**src/rtl/bch_decoder.sv**
```systemverilog
// rtl/bch_decoder.sv - BCH(63,51) t=2 serial decoder: syndromes, inversion-free Chien search, serial/parallel output
module bch_decoder (
    input  logic        clk,
    input  logic        rst,
    input  logic        valid_in,
    output logic        ready_in,
    input  logic        data_in,
    output logic        valid_out,
    input  logic        ready_out,
    output logic        data_out,
    output logic        last_out,
    output logic [50:0] data_out_all,
    output logic [1:0]  err_cnt,
    output logic        uncorrectable
);

    typedef enum logic [1:0] {RECV, CALC, CHIEN, SEND} state_t;

    state_t      state, state_nxt;
    logic [62:0] rbuf;
    logic [50:0] flip;
    logic [50:0] out_sr;
    logic [5:0]  cnt;
    logic [5:0]  out_idx;
    logic [5:0]  s1, s3;
    logic [5:0]  l0, l1, l2;
    logic [1:0]  exp_deg, roots;
    logic        fail;

    logic [5:0]  s1_sq, s1_cube;
    logic        hit;
    logic        unc_w;
    logic [50:0] msg_w;

    // GF(64), p(x)=x^6+x+1: multiply by alpha is a shift with x^6 folded to x+1
    function automatic logic [5:0] mul_a(input logic [5:0] v);
        return {v[4:0], 1'b0} ^ {4'b0000, v[5], v[5]};
    endfunction

    function automatic logic [5:0] mul_a2(input logic [5:0] v);
        return mul_a(mul_a(v));
    endfunction

    function automatic logic [5:0] mul_a3(input logic [5:0] v);
        return mul_a(mul_a(mul_a(v)));
    endfunction

    // Squaring is linear in GF(2^m): bit i maps to alpha^(2i)
    function automatic logic [5:0] gf_sq(input logic [5:0] v);
        return ({6{v[0]}} & 6'h01) ^ ({6{v[1]}} & 6'h04) ^ ({6{v[2]}} & 6'h10)
             ^ ({6{v[3]}} & 6'h03) ^ ({6{v[4]}} & 6'h0C) ^ ({6{v[5]}} & 6'h30);
    endfunction

    function automatic logic [5:0] gf_mul(input logic [5:0] a, input logic [5:0] b);
        logic [5:0] p;
        p = 6'd0;
        for (int i = 5; i >= 0; i--) begin
            p = mul_a(p) ^ (b[i] ? a : 6'd0);
        end
        return p;
    endfunction

    assign s1_sq   = gf_sq(s1);
    assign s1_cube = gf_mul(s1_sq, s1);
    assign hit     = (exp_deg != 2'd0) && ((l0 ^ l1 ^ l2) == 6'd0);
    assign unc_w   = fail || (roots != exp_deg);
    // A failed decode hands back the raw received message, so the flip mask is dropped
    assign msg_w   = rbuf[62:12] ^ (unc_w ? 51'd0 : flip);

    assign ready_in = (state == RECV);
    assign data_out = out_sr[50];
    assign last_out = valid_out && (out_idx == 6'd50);

    always_ff @(posedge clk) begin
        if (rst) begin
            state <= RECV;
        end else begin
            state <= state_nxt;
        end
    end

    always_comb begin
        state_nxt = state;
        case (state)
            RECV:    if (valid_in && cnt == 6'd62) state_nxt = CALC;
            CALC:    state_nxt = CHIEN;
            CHIEN:   if (cnt == 6'd62) state_nxt = SEND;
            SEND:    if (valid_out && ready_out && out_idx == 6'd50) state_nxt = RECV;
            default: state_nxt = RECV;
        endcase
    end

    always_ff @(posedge clk) begin
        if (rst) begin
            cnt           <= 6'd0;
            s1            <= 6'd0;
            s3            <= 6'd0;
            valid_out     <= 1'b0;
            out_sr        <= 51'd0;
            out_idx       <= 6'd0;
            data_out_all  <= 51'd0;
            err_cnt       <= 2'd0;
            uncorrectable <= 1'b0;
        end else begin
            case (state)
                RECV: begin
                    if (valid_in) begin
                        rbuf <= {rbuf[61:0], data_in};
                        s1   <= mul_a(s1) ^ {5'd0, data_in};
                        s3   <= mul_a3(s3) ^ {5'd0, data_in};
                        cnt  <= (cnt == 6'd62) ? 6'd0 : cnt + 6'd1;
                    end
                end
                CALC: begin
                    // Locator S1 + S1^2 x + (S3+S1^3) x^2, pre-stepped to x = alpha^-62
                    l0    <= s1;
                    l1    <= mul_a(s1_sq);
                    l2    <= mul_a2(s3 ^ s1_cube);
                    roots <= 2'd0;
                    flip  <= 51'd0;
                    fail  <= (s1 == 6'd0) && (s3 != 6'd0);
                    if (s1 == 6'd0)
                        exp_deg <= 2'd0;
                    else if (s3 == s1_cube)
                        exp_deg <= 2'd1;
                    else
                        exp_deg <= 2'd2;
                    s1 <= 6'd0;
                    s3 <= 6'd0;
                    cnt <= 6'd0;
                end
                CHIEN: begin
                    if (hit) roots <= roots + 2'd1;
                    // Positions 62..12 arrive first; later hits land in parity and are not kept
                    if (cnt <= 6'd50) flip <= {flip[49:0], hit};
                    l1  <= mul_a(l1);
                    l2  <= mul_a2(l2);
                    cnt <= (cnt == 6'd62) ? 6'd0 : cnt + 6'd1;
                end
                SEND: begin
                    if (!valid_out) begin
                        uncorrectable <= unc_w;
                        err_cnt       <= unc_w ? 2'd0 : roots;
                        data_out_all  <= msg_w;
                        out_sr        <= msg_w;
                        out_idx       <= 6'd0;
                        valid_out     <= 1'b1;
                    end else if (ready_out) begin
                        out_sr <= {out_sr[49:0], 1'b0};
                        if (out_idx == 6'd50)
                            valid_out <= 1'b0;
                        else
                            out_idx <= out_idx + 6'd1;
                    end
                end
                default: ;
            endcase
        end
    end

endmodule

```
**config.mk**
```make
export PLATFORM = asap7
export DESIGN_NAME = bch_decoder
export DESIGN_NICKNAME = d
export VERILOG_FILES = /design/src/rtl/bch_decoder.sv
export SDC_FILE = /design/constraint.sdc
export NUM_CORES = 1
export LEC_CHECK = 0
export BUFFER_PORTS_ARGS = -buffer_cell BUFx4_ASAP7_75t_R
export CAP_MARGIN = 30
export CORE_UTILIZATION = 45
export CORNER = BC
export DETAILED_ROUTE_END_ITERATION = 8
export GPL_ROUTABILITY_DRIVEN = 0
export GPL_TIMING_DRIVEN = 1
export RECOVER_POWER = 100
export SYNTH_ARGS = -nofsm -noshare
export SYNTH_HDL_FRONTEND = slang
export SYNTH_SLANG_ARGS = --single-unit
```
**constraint.sdc**
```tcl
# times in ps, capacitances in fF
create_clock -name clk -period 250 [get_ports clk]
set_input_delay 75 -clock clk [delete_from_list [all_inputs] [get_ports clk]]
set_output_delay 75 -clock clk [all_outputs]
set_load 2 [all_outputs]
```
==> results of run 1 <==
[cell type report]
class,instances,share of cell area (%)
multi-input cells,816,46.8
flip-flops and latches,269,38.9
repair buffers,128,6.31
clock buffers,54,3.74
well taps,150,2.17
inverters,93,2.04
clock inverters,2,0.0722
[timing repair]
| item | 4_1_cts | 5_1_grt |
|---|---|---|
| hold buffers | 0 | 0 |
| pin swaps | 1 | 2 |
| resized for setup | 6 | 3 |
| endpoints found under the setup margin | 2 | 23 |
| setup buffers | 3 | 5 |
[per-stage QoR]
step	util [%]	std cells	cell area (um^2)	power [uW]	hold slack, ps
after global placement	47.2	1448	194	2250	35.5
after detailed placement	47.2	1448	194	2260	35.8
after floorplan	-	1285	186	2220	34.6
final	49.1	1512	202	3520	21.5
after CTS	49.2	1507	202	3550	18.5
after global routing	49.1	1512	202	3620	15.6
[worst max-delay path by stage]
stage | startpoint | endpoint | slack [ps] | cells past startpoint
final | valid_out | last_out | -26 | 4
after CTS | valid_out | last_out | -31 | 4
after floorplan | s1[0] | exp_deg[0] | 19 | 8
after detailed placement | valid_in | cnt[5] | 17 | 8
after global placement | valid_in | cnt[5] | 18 | 8
after global routing | valid_out | last_out | -37 | 4
[power breakdown]
| part | leakage (uW) | switching, uW | internal (uW) |
|---|---|---|---|
| Combinational | 0.0894 | 138 | 168 |
| Sequential | 0.0408 | 120 | 1770 |
| Clock | 0.00631 | 583 | 736 |
[cell families after synthesis]
group,Yosys count
AO/OA/AOI/OAI,430
buffers and inverters,200
AND/OR/NAND/NOR,286
adder cells (fa/ha/maj),2
flip-flops,269
XOR/XNOR,98
[cells in the final DEF (no fill, tap or decap), types with 18 or more instances in the layout]
cell	n
INVx1	90
NAND2x1	72
XNOR2x2	80
DFFHQNx1	268
BUFx2	34
OA211x2	115
AOI211x1	53
OR3x1	18
OAI22x1	64
AOI21x1	72
OA21x2	29
NOR2x1	73
BUFx3	29
BUFx4	63
AND2x2	79
BUFx8	28
AO21x1	82
[layer usage]
metal / GRT usage (%) / share of wire (%)
M2: 18.8 / 43
M3: 15.7 / 49
M4: 1.76 / 5.8
M5: 1.60 / 2.2
M6: 0 / 0
M7: 0 / 0
[registers in the layout, indices dropped and copies added (netlist names)]
| signal | cells |
|---|---|
| uncorrectable | 1 |
| data_out_all | 51 |
| state | 2 |
| l1 | 6 |
| cnt | 6 |
| err_cnt | 2 |
| l0 | 6 |
| fail | 1 |
| rbuf | 63 |
| flip | 51 |
| s3 | 6 |
| valid_out | 1 |
| s1 | 6 |
| roots | 2 |
| out_idx | 6 |
| l2 | 6 |
| out_sr | 51 |
| exp_deg | 2 |
==> results.toml, run 1 <==
[status]
status = "finished with violations"
violations = "negative setup slack"

[worst_hold_path]
min_from = "data_in"
hold_class = "in2reg"
whs_path_depth = 2
min_to = "rbuf[0]"

[critical_path]
end_kind = "output pin"
crit_required_ps = 175
cpMaxStageDelayCell = "DFFHQNx3"
cp_top_family = "flip-flops"
reg2regPathDepth = 7
cp.arrival_ps = 201
cp-start-kind = "flop"
path_cells = "INVx3 > AND4x1 > AND4x2 > BUFx6f"
criticalPathCategory = "reg2out"
crit_path_max_incr_delay_ps = 51
rrSetupSlack_ps = -17
path_max_fanout = 2
worst-path-buf-inv = 2
rr_endpoint = "out_sr[30]"
regToRegStartpoint = "state[1]"

[floorplanning]
coreArea_um2 = 411
dieArea_um2 = 499
rows = 75
die_h_um = 22.3
die_x_um = 22.3
pin_count = 63
start_util_pct = 45.3

[synthesis]
yosysSeqAreaShare_pct = 42.2
synth_comb_area_leader = "compound AO/OA/AOI/OAI gates"
synth_fp_nets = 1290
synth_cell_types = 40
synth_compound_area_share_pct = 28.3
synth_ff_type = "DFFHQNx1"
yosys.area.top_type_share_pct = 42.2
synth_simple_gate_area_share_pct = 13.9
syn_area_per_cell_um2 = 0.145
synth_top_area_cell = "DFFHQNx1"
synth_xor_area_share_pct = 8.49
synth_cells = 1285
ys_seq_elements = 269
yosys_warnings = 1
synthArstFlopShare_pct = 0
synthTopCellsByCount = "DFFHQNx1, OA211x2, INVx1, BUFx2, AO21x1"
synth_area_leaders = "DFFHQNx1, OA211x2, XNOR2x2"
synth.most_common_cell = "DFFHQNx1"
synth_area_um2 = 186
synth_fa_ha_area_share_pct = 0.141

[clocking]
clock_path_buffers = 3
path_clk_slew_ps = 13
clock_sinks = 269
cts_tree = "built"
clock-root-buffer = "BUFx4"
numCtsBuffers = 31
clkLatencyLatePin_ps = 78
htree_levels = 1

[timing]
finalCritPeriodShare_pct = 110
worstMarginPinSlew_ps = 177
maxSlewHeadroom_pct = 44.7
finalSetupViolations = 49
skew_ps = 6.22
finalHoldViolations = 0
maxSlewViolCount = 0
fin_tns_setup_ps = -446
period_needed_ps = 276
worst_slack_ps = -25.6
fmax_mhz = 3630
rsz0062_at_grt = "true"

[grt]
grt_pass1_vias = 10500
grt_start_max_net_pins = 70
grt_pass1_wl_mm = 5.25
grt-ovfl-total = 0
grtUsageTotal_pct = 7.77

[drt]
via_per_inst = 7.37
m2_length_mm = 1.38
dr_wl_m3_mm = 1.57
routedWlPerCell_um = 2.12
antenna_left = 0
drtIter0Drc = 261
wl_mm = 3.21
drc = 0
drt_first_pass_iters = 3
via_count = 11100
wl_m4_um = 185

[run]
max_cap_viol_count = 0

[layout]
antenna_cells = 0
fill_cells = 2036
drive_gt1_share_pct = 38.3
multi_input_area_um2 = 94.4
seq_area_um2 = 78.5
nets = 1344
area_delta_synth_final_pct = 8.47

[pwr]
ir_worst_vdd_mv = 5.35
p_per_area_nw_per_um2 = 17400
power.leakage_uw = 0.136

[placement]
dp_slack_ps = 17.1
detailed_place_hpwl_mm = 2.21
port_buffers = 62
Note: power is estimated with default switching activity, not from simulation.
==> inputs of run 2 (changes only) <==
SKIP_CTS_REPAIR_TIMING = 1   (was default)
==> results.toml, run 2 (synthesized netlist as in run 1, its figures left out) <==
[layout]
antenna_cells = 0
final_cell_mix = "DFFHQNx1, OA211x2, INVx1"
final_common_cell = "DFFHQNx1"
fin_area_um2 = 203
drive_gt1_share_pct = 38.6
nets = 1345
area_delta_synth_final_pct = 8.97
largest_register_ffs = 63
fin_cells = 1513
regMostFlops = "rbuf"
fill_cells = 2031

[critical_path]
path_max_fanout = 4
cp-start-kind = "flop"
cp.arrival_ps = 208
end_kind = "output pin"
crit_required_ps = 175
criticalPathCategory = "reg2out"

[timing]
finalCritPeriodShare_pct = 113
finalSetupViolations = 1
skew_ps = 6.16
worstMarginPinSlew_ps = 174
finalHoldViolations = 0
period_needed_ps = 283
fin_hold_ws_ps = 21.5
fmax_mhz = 3540
maxSlewViolCount = 0
worst_slack_ps = -32.8
rsz0062_at_grt = "true"
fin_tns_setup_ps = -32.8
maxSlewHeadroom_pct = 45.7

[floorplanning]
die_x_um = 22.3
dieArea_um2 = 499
start_util_pct = 45.3
coreArea_um2 = 411
rows = 75
die_h_um = 22.3
pin_count = 63

[pwr]
p_sw_uw = 841
pwr-share-clk_pct = 37.5
p_sw_share_pct = 23.9
power.leakage_uw = 0.138
p_per_area_nw_per_um2 = 17400
p_int_uw = 2680
seqPwrFrac_pct = 53.8
comb_power_share_pct = 8.8
ir_worst_vdd_mv = 5.35

[grt]
grtUsageTotal_pct = 7.75
grt_pass1_vias = 10500
grt_pass1_wl_mm = 5.24
grt_start_max_net_pins = 70
grt-ovfl-total = 0

[clocking]
clock-root-buffer = "BUFx4"
numCtsBuffers = 31
clkLatencyLatePin_ps = 78
clock_sinks = 269
path_clk_slew_ps = 13
cts_tree = "built"
htree_levels = 1
clock_path_buffers = 3

[drt]
via_per_inst = 7.32
drt_first_pass_iters = 3
routedWlPerCell_um = 2.12
wl_mm = 3.21
drc = 0
via_count = 11100
drtIter0Drc = 238
antenna_left = 0

[run]
max_cap_viol_count = 0

[placement]
detailed_place_hpwl_mm = 2.21
port_buffers = 62
dp.cells = 1448
place_area_um2 = 194

[worst_hold_path]
hold_class = "in2reg"

[status]
violations = "negative setup slack"
status = "finished with violations"
[run 2: final cells by class]
cell class	instances	area, um^2	area share, %
Clock buffer	54	7.55	3.72
Clock inverter	2	0.146	0.0719
Inverter	93	4.11	2.03
Multi-Input combinational cell	816	94.8	46.7
Sequential cell	269	78.5	38.7
Tap cell	150	4.37	2.16
Timing Repair Buffer	129	13.4	6.59
[run 2: worst paths after layout]
check / startpoint / endpoint / slack (ps) / cells after the start
max reg2reg: state[1] / flip[28] / 5 / 8
min reg2reg: rbuf[1] / rbuf[1] / 36 / 1
min: data_in / rbuf[0] / 21 / 2
max: valid_out / last_out / -33 / 4
[run 2: routing by layer]
layer  vias to the layer above  track usage (%)  wire, um
M7                           -                0         0
M4                          77             1.77       178
M6                           0                0         0
M1                        4529                -         -
M5                           0             1.60        70
M2                        6093             18.7      1390
M3                         373             15.6      1570
[run 2: critical path: stages (launching register included)]
cell,delay [ps]
DFFHQNx3,51
INVx3,10
AND4x1,22
AND4x2,30
BUFx6f,15
[run 2: power groups by stage]
stage	sequential (uW)	clock, uW	combinational (uW)
6_report	1890	1320	309
5_1_grt	1900	1400	325
4_1_cts	1890	1340	311
3_5_place_dp	1950	0	310
3_3_place_gp	1950	0	308
2_1_floorplan	1930	0	287
[run 2: stage by stage]
stage / util, % / total power (uW) / setup WS (ps)
global placement: 47.2 / 2250 / 18.2
floorplan: - / 2220 / 19.4
global route: 49.3 / 3620 / -43.5
CTS: 49.1 / 3550 / -51.6
detailed placement: 47.2 / 2260 / 17.1
finish: 49.3 / 3520 / -32.8
==> inputs of run 3 (changes only) <==
CORE_MARGIN = 0.75   (was default)
PLACE_DENSITY = 0.66   (was default)
==> results.toml, run 3 (synthesized netlist as in run 1, its figures left out) <==
[floorplanning]
rows = 75
start_util_pct = 45.3
pin_count = 63
die_x_um = 21.8
coreArea_um2 = 411
die_h_um = 21.8
dieArea_um2 = 477

[pwr]
p_sw_uw = 844
ir_worst_vdd_mv = 6.56
p_total_uw = 3570
pwr-share-clk_pct = 38.4
power.leakage_uw = 0.135
p_per_area_nw_per_um2 = 17700
seqPwrFrac_pct = 53.1
p_sw_share_pct = 23.7
p_int_uw = 2720
comb_power_share_pct = 8.6

[layout]
fin_area_um2 = 202
final_common_cell = "DFFHQNx1"
largest_register_ffs = 63
drive_gt1_share_pct = 38.1
fill_cells = 2016
regMostFlops = "rbuf"
final_cell_mix = "DFFHQNx1, OA211x2, INVx1"
area_delta_synth_final_pct = 8.39
antenna_cells = 0
nets = 1339

[critical_path]
crit_path_max_incr_delay_ps = 54
rrSetupSlack_ps = -21
cp-start-kind = "flop"
crit_required_ps = 175
reg2regPathDepth = 8
cp.arrival_ps = 214
cpMaxStageDelayCell = "DFFHQNx3"
criticalPathCategory = "reg2out"
regToRegStartpoint = "exp_deg[1]"
path_cells = "INVx3 > AND4x1 > AND4x2 > BUFx6f"
rr_endpoint = "out_sr[28]"
path_max_fanout = 4
end_kind = "output pin"

[drt]
wl_mm = 3.17
via_count = 11200
via_per_inst = 7.43
antenna_left = 0
drtIter0Drc = 250
routedWlPerCell_um = 2.10
drt_first_pass_iters = 4
drc = 0

[placement]
port_buffers = 62
detailed_place_hpwl_mm = 2.16
place_area_um2 = 193
dp_slack_ps = 10.6

[clocking]
htree_levels = 1
clock_sinks = 269
clock-root-buffer = "BUFx4"
clkLatencyLatePin_ps = 79
clock_path_buffers = 3
cts_tree = "built"
numCtsBuffers = 31
path_clk_slew_ps = 12

[worst_hold_path]
min_to = "rbuf[0]"
hold_class = "in2reg"
whs_path_depth = 2
min_from = "data_in"

[timing]
finalSetupViolations = 27
fin_hold_ws_ps = 20.8
finalHoldViolations = 0
period_needed_ps = 289
finalCritPeriodShare_pct = 116
worstMarginPinSlew_ps = 194
fin_tns_setup_ps = -513
worst_slack_ps = -39.3
maxSlewHeadroom_pct = 39.5
fmax_mhz = 3460
rsz0062_at_grt = "true"
maxSlewViolCount = 0
skew_ps = 6.20

[grt]
grt_pass1_wl_mm = 5.22
grt-ovfl-total = 0
grt_start_max_net_pins = 75
grt_pass1_vias = 10700
grtUsageTotal_pct = 8.04

[status]
status = "finished with violations"
violations = "negative setup slack"

[run]
max_cap_viol_count = 0
-- run 3: worst max-delay path by stage --
stage | end | slack (ps) | startpoint | depth (start not counted)
after floorplan | exp_deg[0] | 19 | s1[0] | 8
after global placement | exp_deg[0] | 12 | s1[0] | 8
after detailed placement | exp_deg[0] | 11 | s1[0] | 8
after CTS | last_out | -66 | valid_out | 4
after global routing | last_out | -49 | valid_out | 4
final | last_out | -39 | valid_out | 4
-- run 3: layer usage --
metal	routed length (um)	share of wire (%)	vias up	track usage, %
M1	-	-	4516	-
M2	1350	43	6244	19.6
M3	1550	49	356	16.2
M4	180	5.7	91	1.86
M5	81	2.6	0	1.42
M6	0	0	0	0
M7	0	0	-	0
-- run 3: power by group through the flow --
stage / Sequential (uW) / Combinational, uW / Clock (uW)
after global routing: 1900 / 321 / 1450
after global placement: 1940 / 305 / 0
after floorplan: 1930 / 287 / 0
after CTS: 1890 / 309 / 1390
final: 1890 / 306 / 1370
after detailed placement: 1950 / 308 / 0
-- run 3: stage by stage --
step                      utilization, %  std cells
after floorplan                        -       1285
after global placement              47.0       1442
after detailed placement            47.0       1442
after CTS                           49.0       1499
after global routing                49.1       1508
final                               49.1       1508
-- run 3: worst max-delay path, delay by kind of cell, from the launching register on --
family / cells / cell delay [ps]
flip-flops: 1 / 54
AND/OR/NAND/NOR: 2 / 53
buffers and inverters: 2 / 26
-- run 3: cell type report --
class                      count  area [um^2]  share of cell area, %
clock inverter                 1        0.117                 0.0578
timing repair buffer         123         12.1                   5.99
multi-input combinational    816         94.6                   46.9
inverter                      93         4.10                   2.03
tap                          150         4.37                   2.17
sequential                   269         78.5                   38.9
clock buffer                  56         7.93                   3.93
